--- src/rtl/wb_rr_arbiter_if.sv ---
// Request/grant bundle between Wishbone masters and the request arbiter.
// The master side drives requests and acknowledges, and the arbiter returns the registered grant.
interface wb_rr_arbiter_if #(
    parameter int PORTS = 4
);
    localparam int ENC_W = $clog2(PORTS);

    logic [PORTS-1:0] request;
    logic [PORTS-1:0] acknowledge;
    logic [PORTS-1:0] grant;
    logic             grant_valid;
    logic [ENC_W-1:0] grant_encoded;

    modport master (
        output request,
        output acknowledge,
        input  grant,
        input  grant_valid,
        input  grant_encoded
    );

    modport slave (
        input  request,
        input  acknowledge,
        output grant,
        output grant_valid,
        output grant_encoded
    );
endinterface

--- src/rtl/wb_rr_arbiter.sv ---
// Registered N-way Wishbone request arbiter that supports fixed-priority or round-robin selection.
// It can optionally hold a grant until the request drops or the transaction is acknowledged.
module wb_rr_arbiter #(
    parameter int PORTS                = 4,
    parameter int ARB_TYPE_ROUND_ROBIN = 0,
    parameter int ARB_BLOCK            = 0,
    parameter int ARB_BLOCK_ACK        = 1,
    parameter int LSB_HIGH_PRIORITY    = 0
) (
    input  logic           clk,
    input  logic           rst,
    wb_rr_arbiter_if.slave arb
);
    localparam int ENC_W = $clog2(PORTS);

    logic [PORTS-1:0] grant_q, grant_d;
    logic [PORTS-1:0] mask_q, mask_d;
    logic             valid_q, valid_d;
    logic [ENC_W-1:0] enc_q, enc_d;

    logic             holdNoAck;
    logic             holdAck;
    logic [PORTS-1:0] candidates;
    int               selIdx;

    // Returns the winning index under the tie rule; the result is don't-care for an empty vector.
    function automatic int pickIndex(input logic [PORTS-1:0] vec);
        int sel;
        sel = 0;
        if (LSB_HIGH_PRIORITY != 0) begin
            for (int i = PORTS - 1; i >= 0; i--) begin
                if (vec[i]) sel = i;
            end
        end else begin
            for (int i = 0; i < PORTS; i++) begin
                if (vec[i]) sel = i;
            end
        end
        return sel;
    endfunction

    // Round robin falls back to the full request vector when no port remains past the last winner.
    always_comb begin
        holdNoAck  = (ARB_BLOCK != 0) && (ARB_BLOCK_ACK == 0) &&
                     ((grant_q & arb.request) != '0);
        holdAck    = (ARB_BLOCK != 0) && (ARB_BLOCK_ACK != 0) && valid_q &&
                     ((grant_q & arb.acknowledge) == '0);
        candidates = arb.request;
        if ((ARB_TYPE_ROUND_ROBIN != 0) && ((arb.request & mask_q) != '0)) begin
            candidates = arb.request & mask_q;
        end
        selIdx = pickIndex(candidates);
    end

    always_comb begin
        grant_d = grant_q;
        valid_d = valid_q;
        enc_d   = enc_q;
        mask_d  = mask_q;
        if (!(holdNoAck || holdAck)) begin
            if (arb.request != '0) begin
                valid_d = 1'b1;
                enc_d   = ENC_W'(selIdx);
                for (int j = 0; j < PORTS; j++) begin
                    grant_d[j] = (j == selIdx);
                end
                if (ARB_TYPE_ROUND_ROBIN != 0) begin
                    for (int j = 0; j < PORTS; j++) begin
                        mask_d[j] = (LSB_HIGH_PRIORITY != 0) ? (j > selIdx) : (j < selIdx);
                    end
                end
            end else begin
                grant_d = '0;
                valid_d = 1'b0;
                enc_d   = '0;
            end
        end
    end

    always_ff @(posedge clk) begin
        if (rst) begin
            grant_q <= '0;
            valid_q <= 1'b0;
            enc_q   <= '0;
            mask_q  <= '0;
        end else begin
            grant_q <= grant_d;
            valid_q <= valid_d;
            enc_q   <= enc_d;
            mask_q  <= mask_d;
        end
    end

    assign arb.grant         = grant_q;
    assign arb.grant_valid   = valid_q;
    assign arb.grant_encoded = enc_q;
endmodule
--- src/flat_wrapper.sv ---
// flat-port wrapper written by rule: the top's interface ports become plain ports
module wb_rr_arbiter_flat 
#(
    parameter int PORTS                = 4,
    parameter int ARB_TYPE_ROUND_ROBIN = 0,
    parameter int ARB_BLOCK            = 0,
    parameter int ARB_BLOCK_ACK        = 1,
    parameter int LSB_HIGH_PRIORITY    = 0
)
  (clk, rst, arb_request, arb_acknowledge, arb_grant, arb_grant_valid, arb_grant_encoded);
  wb_rr_arbiter_if #(.PORTS(PORTS)) arb_i ();
  input  logic clk;
  input  logic rst;
  input wire logic [$bits(arb_i.request)-1:0] arb_request;
  input wire logic [$bits(arb_i.acknowledge)-1:0] arb_acknowledge;
  output wire logic [$bits(arb_i.grant)-1:0] arb_grant;
  output wire logic [$bits(arb_i.grant_valid)-1:0] arb_grant_valid;
  output wire logic [$bits(arb_i.grant_encoded)-1:0] arb_grant_encoded;
  assign arb_i.request = arb_request;
  assign arb_i.acknowledge = arb_acknowledge;
  assign arb_grant = arb_i.grant;
  assign arb_grant_valid = arb_i.grant_valid;
  assign arb_grant_encoded = arb_i.grant_encoded;
  wb_rr_arbiter #(.PORTS(PORTS), .ARB_TYPE_ROUND_ROBIN(ARB_TYPE_ROUND_ROBIN), .ARB_BLOCK(ARB_BLOCK), .ARB_BLOCK_ACK(ARB_BLOCK_ACK), .LSB_HIGH_PRIORITY(LSB_HIGH_PRIORITY)) u_core (.clk(clk), .rst(rst), .arb(arb_i));
endmodule
--- config.mk ---
export PLATFORM = asap7
export DESIGN_NAME = wb_rr_arbiter_flat
export DESIGN_NICKNAME = d
export VERILOG_FILES = /design/src/rtl/wb_rr_arbiter_if.sv /design/src/rtl/wb_rr_arbiter.sv /design/src/flat_wrapper.sv
export SDC_FILE = /design/constraint.sdc
export NUM_CORES = 1
export LEC_CHECK = 0
export BUFFER_PORTS_ARGS = -buffer_cell BUFx3_ASAP7_75t_R
export CAP_MARGIN = 20
export CORE_AREA = 1 1 5.1 5.3
export CORNER = WC
export CTS_CLUSTER_SIZE = 40
export DETAILED_ROUTE_END_ITERATION = 10
export DIE_AREA = 0 0 6.1 6.3
export PLACE_DENSITY = 0.57
export SYNTH_ARGS = -nofsm -noshare
export SYNTH_HDL_FRONTEND = slang
export SYNTH_SLANG_ARGS = --single-unit
--- constraint.sdc ---
# times in ps, capacitances in fF
create_clock -name clk -period 200 [get_ports clk]
set_clock_uncertainty 5 [all_clocks]
set_input_delay 40 -clock clk [delete_from_list [all_inputs] [get_ports clk]]
set_output_delay 40 -clock clk [all_outputs]
set_load 0.5 [all_outputs]
Word-level counts from Yosys, hierarchy flattened
Index checks and enable logic that the tools add are counted.
- register bits: 7
- logic and storage cells: 14
- bits of input ports: 10
- output and inout port bits: 7
- bitwise operators: 1
- muxes and demuxes: 4
- equal/unequal tests: 3
- reduce and logical (&&, ||, !) cells: 3
- operators with widths (kind ; count):
    logical NOT 32 bit ; 1
    == test 2 bit (first input constant) ; 2
    two-way mux 2 bit ; 2
    nonzero test 4 bit ; 1
    == test 1 x 2 -> 1 bit (first input constant) ; 1
    two-way mux 1 bit ; 2
    OR reduction 2 bit ; 1
    NOT 1 bit ; 1

Longest topological paths before layout
Gate-level depths: netlist of the first run.
- depth in word-level cells: 4
- depth in mapped cells: 3
- gate-level depth less buffers: 3

Worst setup path after synthesis of the first run
Ideal clock, no wire load.
- path kind: in2reg
- start: in arb_request[0]
- end: reg u_core.grant_q[0] (netlist: u_core.arb.grant[0])
- path buffers: 0
- path slack: 37.6 ps
- required time: 166.6 ps
- stages on the path: 3
- library setup time: 28.4 ps
- arrival: 129.1 ps
- cell sequence: INVx1 -> OR5x1 -> INVx2
- word-level cells in the longest chain between the ends: 3
- ends and longest elaborated chain (what ; line ; source):
    start: declaration ; flat_wrapper.sv:14 ; input wire logic [$bits(arb_i.request)-1:0] arb_request;
    nonzero test 4 bit ; wb_rr_arbiter.sv:61 ; if (arb.request != '0) begin
    NOT 1 bit (no source line) ; -- ;
    OR reduction 2 bit (no source line) ; -- ;
    end signal: assignment ; wb_rr_arbiter.sv:87 ; grant_q <= grant_d;
    end: declaration ; wb_rr_arbiter.sv:16 ; logic [PORTS-1:0] grant_q, grant_d;
No other way between the ends.
A chain may end at the register's enable or synchronous reset.

Worst setup path after layout of the first run
- start: reg u_core.grant_q[3] (netlist: u_core.arb.grant[3])
- end: out arb_grant[3]
- RTL lines (what ; line ; source):
    end: declaration ; flat_wrapper.sv:16 ; output wire logic [$bits(arb_i.grant)-1:0] arb_grant;
No word-level cell between the ends.

==> load_flow_metrics.sql, run 1 <==
INSERT INTO impl_metrics (metric_group, metric, value, unit) VALUES
('outcome', 'outcome', 'finished with violations', ''),
('outcome', 'failed_checks', 'setup timing', ''),
('sta', 'setup_total_negative_slack', '-86.8', 'ps'),
('setup_path', 'timing.critical_path.fanout_max', '1', ''),
('synthesis', 'count_of_yosys_warnings_during_synthesis', '1', ''),
('synthesis', 'syn_nets', '39', ''),
('cells_and_area', 'layoutNonFillerInstCount', '76', ''),
('cells_and_area', 'final_layout_size_suffix_gt1_share', '45.7', '%'),
('floorplanning', 'die_area', '38.4', 'µm²'),
('placed_design', 'rd_place_congestion', '0.457', ''),
('floorplanning', 'row_count', '15', ''),
('drt', 'initialDrtViolationCount', '0', ''),
('clock_network', 'postCtsResizedCells', '0', ''),
('synthesis', 'instance_count_of_the_mapped_netlist', '29', ''),
('cells_and_area', 'fillerInstances', '86', ''),
('setup_path', 'timing.critical_path.to_type', 'primary output', ''),
('placed_design', 'detailed_place.area', '5.42', 'µm²'),
('setup_path', 'crit_path_top_delay_cell', 'DFFHQNx1_ASAP7_75t_R', ''),
('grt', 'grt_remaining_overflow', '0', ''),
('setup_path', 'crit_required', '155', 'ps'),
('sta', 'rsz_0062_raised_after_global_routing', 'yes', ''),
('worst_hold_path', 'min_from', 'arb_request[1]', ''),
('synthesis', 'syn_area', '3.50', 'µm²'),
('synthesis', 'synth_seq_area_share', '58.3', '%'),
('worst_hold_path', 'kind_of_path_behind_the_tightest_hold_check', 'in -> reg', ''),
('clock_network', 'cts_made_buffers', '3', ''),
('setup_path', 'timing.critical_path.from_type', 'flop', ''),
('flow_run', 'cap_viol_max_count', '0', ''),
('sta', 'layout_worst_path_cycle_share', '107', '%'),
('worst_hold_path', 'holdPathEnd', 'u_core.arb.grant[1]', ''),
('grt', 'grt_first_pass_wirelength', '76', 'µm'),
('sta', 'top_achievable_clock_speed', '4.68', 'GHz'),
('cells_and_area', 'area_delta_synth_final', '65.4', '%'),
('power_and_ir_drop', 'power_density', '12000', 'mW/mm²'),
('floorplanning', 'die_span_in_y', '6.30', 'µm'),
('sta', 'postLayoutSetupSlackWorst', '-13.8', 'ps'),
('floorplanning', 'io_pins', '17', ''),
('sta', 'slew_headroom', '85.9', '%'),
('grt', 'largest_net_degree_at_the_start_of_global_routing', '7', ''),
('power_and_ir_drop', 'leakage_power_total', '0.0648', 'µW'),
('sta', 'tightest_slew', '45.1', 'ps'),
('cells_and_area', 'multi_input_area', '0.919', 'µm²'),
('drt', 'vias_per_cell', '3.01', ''),
('sta', 'hold_violation_count_in_the_final_report', '0', ''),
('worst_hold_path', 'hold_depth', '2', ''),
('clock_network', 'cts_tree', 'done', ''),
('cells_and_area', 'final_design_area_no_fill', '5.79', 'µm²'),
('synthesis', 'synth-seq-cells', '7', ''),
('drt', 'detailroute.via_count', '229', ''),
('clock_network', 'clkSlewWorstSetupHoldPaths', '21', 'ps'),
('clock_network', 'clock_tree.buffer_depth', '2', ''),
('setup_path', 'setup.worst_path.class', 'reg -> out', ''),
('cells_and_area', 'sequential_cell_area', '2.04', 'µm²'),
('synthesis', 'syn-mean-instance-area', '0.121', 'µm²'),
('drt', 'totalWireLength', '47', 'µm'),
('drt', 'postRouteAntennaNets', '0', ''),
('power_and_ir_drop', 'vdd.ir_drop.worst', '1690', 'µV'),
('grt', 'global_route.usage.total', '1.83', '%'),
('cells_and_area', 'num_antenna_cells', '0', ''),
('clock_network', 'cts.sinks', '7', ''),
('synthesis', 'yosysUniqueCellTypes', '9', ''),
('sta', 'shortest_clock_period_the_worst_path_allows_after_layout', '214', 'ps'),
('sta', 'setup_viol', '7', ''),
('drt', 'detailedRoute.firstPassIterationCount', '1', ''),
('grt', 'grt_pass1_vias', '214', ''),
('setup_path', 'critical_path.cell_chain', 'INVx1, BUFx3', ''),
('sta', 'drv_slew', '0', ''),
('clock_network', 'ctsRootBufferMaster', 'BUFx2_ASAP7_75t_R', ''),
('floorplanning', 'design.core.area', '16.4', 'µm²'),
('setup_path', 'stage_delay_of_the_slowest_cell_on_the_critical_path', '74', 'ps'),
('setup_path', 'critical_path_arrival', '169', 'ps'),
('placed_design', 'placement.io_buffers', '12', ''),
('placed_design', 'dp.cells', '71', ''),
('drt', 'detail_route.wl_per_cell', '0.618', 'µm'),
('drt', 'remaining_drc_errors', '0', ''),
('floorplanning', 'floorplan.initialDensity', '21.3', '%'),
('clock_network', 'htree_num_levels', '1', ''),
('cells_and_area', 'design.final.nets', '57', ''),
('floorplanning', 'die_x', '6.10', 'µm');
==> what timing repair did <==
item | 4_1_cts | 5_1_grt
setup endpoints to repair | 7 | 7
hold endpoints to repair | 1 | 0
hold buffers | 1 | 0
setup buffers | 0 | 0
==> area by class of cell <==
cell class                      count  share of cell area [%]
Tap cell                           30                    15.1
Multi-Input combinational cell     10                    15.9
Clock buffer                        4                    5.04
Sequential cell                     7                    35.3
Inverter                           12                    9.32
Timing Repair Buffer               13                    19.4
==> worst max-delay path by stage <==
stage / startpoint / cells after the start / to
2_1_floorplan: arb_request[0] / 3 / u_core.arb.grant[0]
5_1_grt: u_core.arb.grant[3] / 2 / arb_grant[3]
4_1_cts: u_core.arb.grant[3] / 2 / arb_grant[3]
3_3_place_gp: arb_request[2] / 3 / u_core.arb.grant[0]
6_report: u_core.arb.grant[3] / 2 / arb_grant[3]
3_5_place_dp: arb_request[2] / 3 / u_core.arb.grant[0]
==> through the flow <==
| stage | power [µW] | utilization, % | setup slack, ps | hold slack [ps] |
|---|---|---|---|---|
| after floorplan | 38.4 | - | 37.6 | 30.2 |
| after global placement | 43.5 | 33.1 | 7.25 | 56.2 |
| after detailed placement | 43.6 | 33.1 | 7.32 | 55.9 |
| after CTS | 70.1 | 35.3 | -16.1 | 6.18 |
| after global routing | 71.6 | 35.3 | -21.2 | 7.10 |
| final | 69.4 | 35.3 | -13.8 | 7.40 |
==> routing by layer <==
layer  wire length [µm]  vias up  share of wire [%]  GRT usage, %
M7                    0        -                  0             0
M6                    0        0                  0             0
M5                    6        0                 13          3.26
M4                    9        7                 19          1.38
M3                   15       16                 32          2.20
M2                   15       90                 32          2.66
M1                    -      116                  -             -
==> critical path: cells and delay by family (launching register included) <==
family / cells / cell delay [ps]
DFF: 1 / 74
buffers and inverters: 2 / 41
==> sequential cells by signal, indices dropped and copies added, names as in the netlist <==
signal,flops
u_core.arb.grant,4
u_core.arb.grant_encoded,2
u_core.arb.grant_valid,1
==> power by group <==
group	switching (µW)	internal (µW)
sequential	0.382	33.8
clock	11.0	15.6
combinational	3.20	5.25
total	14.6	54.7
==> cell usage after synthesis <==
cell type	instances	area, µm²
INVx1_ASAP7_75t_R	11	0.481
DFFHQNx1_ASAP7_75t_R	7	2.04
AND2x2_ASAP7_75t_R	3	0.262
AND3x1_ASAP7_75t_R	2	0.175
NOR2x1_ASAP7_75t_R	2	0.175
AO21x1_ASAP7_75t_R	1	0.0875
INVx2_ASAP7_75t_R	1	0.0583
OR4x1_ASAP7_75t_R	1	0.102
OR5x1_ASAP7_75t_R	1	0.117
==> cell families (layout without fill, tap and decap cells) <==
kind of cell    Yosys count  after routing  share of synthesized area, %
simple gates              9              9                          23.8
compound gates            1              1                          2.50
buf+inv                  12             29                          15.4
flops                     7              7                          58.3
==> cells in the final DEF (no fill, tap or decap), drive strengths merged <==
cell type,Yosys,final
NOR2,2,2
OR4,1,1
AND2,3,3
INV,12,12
DFFHQN,7,7
AND3,2,2
AO21,1,1
OR5,1,1
BUF,0,17
Note: power is estimated with default switching activity, not from simulation.
==> inputs of run 2 (changes only) <==
- CORE_AREA: 1 1 5.1 5.3 -> 1.5 1.5 5.6 5.8
- DIE_AREA: 0 0 6.1 6.3 -> 0 0 7.1 7.3
- SETUP_SLACK_MARGIN: not set -> 2.0
==> run 2 against run 1 <==
Net effect:
- the flow still finishes with violations (setup timing)
- first-iteration DRC count is 4 higher
- routed wire length is 19% higher
- global-route usage is 0.26 points lower
- critical path depth stayed put
- fmax hardly changed
- total power is 0.50% higher
- clock-buffer cell count stayed put
- die area is 35% higher
- sequential power hardly changed
- worst hold slack worse by 0.78 ps
- sequential share of layout area stayed put
==> load_flow_metrics.sql, run 2 (synthesis results as in run 1) <==
INSERT INTO impl_metrics (metric_group, metric, value, unit) VALUES
('power_and_ir_drop', 'comb_power_share', '12.2', '%'),
('sta', 'postLayoutSetupSlackWorst', '-13.7', 'ps'),
('grt', 'grt_pass1_vias', '196', ''),
('drt', 'detailroute.via_count', '226', ''),
('power_and_ir_drop', 'pwr-share-seq', '49.1', '%'),
('drt', 'wl_m4', '5', 'µm'),
('cells_and_area', 'final_design_area_no_fill', '5.79', 'µm²'),
('grt', 'grt_first_pass_wirelength', '82', 'µm'),
('worst_hold_path', 'min_from', 'arb_request[1]', ''),
('power_and_ir_drop', 'leakage_power_total', '0.0648', 'µW'),
('clock_network', 'post-cts-setup-buffers', '0', ''),
('floorplanning', 'io_pins', '17', ''),
('sta', 'top_achievable_clock_speed', '4.68', 'GHz'),
('placed_design', 'detailed_place.area', '5.42', 'µm²'),
('drt', 'postRouteAntennaNets', '0', ''),
('grt', 'grt_remaining_overflow', '0', ''),
('clock_network', 'htree_num_levels', '1', ''),
('drt', 'remaining_drc_errors', '0', ''),
('cells_and_area', 'largest_reg_flops', '4', ''),
('floorplanning', 'die_area', '51.8', 'µm²'),
('sta', 'shortest_clock_period_the_worst_path_allows_after_layout', '214', 'ps'),
('clock_network', 'cts_tree', 'done', ''),
('power_and_ir_drop', 'p_clk_share', '38.7', '%'),
('sta', 'layout_worst_path_cycle_share', '107', '%'),
('drt', 'routedLengthm2', '23', 'µm'),
('setup_path', 'timing.critical_path.fanout_max', '1', ''),
('sta', 'drv_slew', '0', ''),
('flow_run', 'cap_viol_max_count', '0', ''),
('power_and_ir_drop', 'power_density', '12000', 'mW/mm²'),
('floorplanning', 'row_count', '15', ''),
('drt', 'dr_wl_m3', '20', 'µm'),
('power_and_ir_drop', 'netSwitchingFraction', '21.4', '%'),
('clock_network', 'clkSlewWorstSetupHoldPaths', '22', 'ps'),
('floorplanning', 'die_span_in_y', '7.30', 'µm'),
('placed_design', 'detailedPlacementHpwl', '49.4', 'µm'),
('outcome', 'failed_checks', 'setup timing', ''),
('floorplanning', 'design.core.area', '16.4', 'µm²'),
('drt', 'vias_per_cell', '2.97', ''),
('floorplanning', 'die_x', '7.10', 'µm'),
('setup_path', 'critical_path_arrival', '169', 'ps'),
('setup_path', 'setup.worst_path.class', 'reg -> out', ''),
('setup_path', 'timing.critical_path.from_type', 'flop', ''),
('floorplanning', 'floorplan.initialDensity', '21.3', '%'),
('cells_and_area', 'num_antenna_cells', '0', ''),
('outcome', 'outcome', 'finished with violations', ''),
('sta', 'tightest_slew', '44.0', 'ps'),
('setup_path', 'crit_required', '155', 'ps'),
('grt', 'largest_net_degree_at_the_start_of_global_routing', '7', ''),
('setup_path', 'timing.critical_path.to_type', 'primary output', ''),
('sta', 'setup_viol', '7', ''),
('sta', 'rsz_0062_raised_after_global_routing', 'yes', ''),
('placed_design', 'preCtsSetupSlack', '7.20', 'ps'),
('power_and_ir_drop', 'p_int', '54.7', 'µW'),
('clock_network', 'cts_made_buffers', '3', ''),
('clock_network', 'ctsRootBufferMaster', 'BUFx2_ASAP7_75t_R', ''),
('placed_design', 'rd_place_congestion', '0.457', ''),
('sta', 'slew_headroom', '86.2', '%'),
('sta', 'hold_violation_count_in_the_final_report', '0', ''),
('power_and_ir_drop', 'total_switching_power', '14.9', 'µW'),
('clock_network', 'clock_tree.buffer_depth', '2', ''),
('power_and_ir_drop', 'vdd.ir_drop.worst', '1790', 'µV'),
('clock_network', 'cts.sinks', '7', ''),
('cells_and_area', 'area_delta_synth_final', '65.4', '%'),
('drt', 'detail_route.wl_per_cell', '0.737', 'µm'),
('cells_and_area', 'layout_commonest_cell', 'BUFx3_ASAP7_75t_R', ''),
('setup_path', 'crit_start', 'u_core.arb.grant[3]', ''),
('drt', 'detailedRoute.firstPassIterationCount', '2', ''),
('drt', 'initialDrtViolationCount', '4', ''),
('cells_and_area', 'final_layout_size_suffix_gt1_share', '45.7', '%'),
('worst_hold_path', 'kind_of_path_behind_the_tightest_hold_check', 'in -> reg', ''),
('grt', 'global_route.usage.total', '1.57', '%'),
('placed_design', 'placement.io_buffers', '12', ''),
('drt', 'totalWireLength', '56', 'µm'),
('cells_and_area', 'most-common-layout-cells', 'BUFx3_ASAP7_75t_R (12), INVx1_ASAP7_75t_R (11), DFFHQNx1_ASAP7_75t_R (7), BUFx2_ASAP7_75t_R (5), AND2x2_ASAP7_75t_R (3)', ''),
('cells_and_area', 'design.final.nets', '57', '');
## run 2: cell counts in the layout (fill, tap and decap cells not counted)
Identical to the previous run, type by type.
## run 2: worst paths after layout
kind / depth (start not counted) / slack, ps / to
setup / recovery: 2 / -14 / arb_grant[3]
hold / removal: 2 / 7 / u_core.arb.grant[1]
## run 2: timing repair
item | 4_1_cts | 5_1_grt
endpoints found under the setup margin | 7 | 7
resized for setup | 0 | 0
gates cloned | 0 | 0
endpoints found under the hold margin | 1 | 0
hold buffers | 1 | 0
## run 2: per-stage QoR
step,std cells,power (µW),hold slack (ps),TNS [ps],util (%)
detailed placement,71,43.6,56.0,0,33.1
finish,76,69.7,6.62,-92.7,35.3
floorplan,29,38.4,30.2,0,-
global placement,71,43.6,56.2,0,33.1
CTS,76,70.4,6.01,-106,35.3
global route,76,71.8,4.91,-137,35.3
## run 2: area by class of cell
cell class	instances	area [µm²]
Tap cell	30	0.875
Clock buffer	4	0.292
Sequential cell	7	2.04
Timing Repair Buffer	13	1.12
Fill cell	95	10.6
Inverter	12	0.539
Multi-Input combinational cell	10	0.919
## run 2: power by group through the flow
stage / Sequential [µW] / Combinational [µW] / Clock [µW]
6_report: 34.2 / 8.50 / 27.0
5_1_grt: 34.2 / 9.06 / 28.5
4_1_cts: 34.2 / 8.71 / 27.4
3_5_place_dp: 35.2 / 8.45 / 0
3_3_place_gp: 35.2 / 8.40 / 0
2_1_floorplan: 35.1 / 3.21 / 0
## run 2: worst max-delay path, stage by stage, from the launching register on
cell and delay [ps]:
DFFHQNx1_ASAP7_75t_R 74, INVx1_ASAP7_75t_R 16, BUFx3_ASAP7_75t_R 24
## run 2: layer usage
metal | part of all wire, % | track usage (%) | up-vias
M3 | 36 | 2.02 | 15
M4 | 8.9 | 0.892 | 7
M2 | 41 | 2.10 | 88
M7 | 0 | 0 | -
M6 | 0 | 0 | 0
M5 | 11 | 3.22 | 0
M1 | - | - | 116
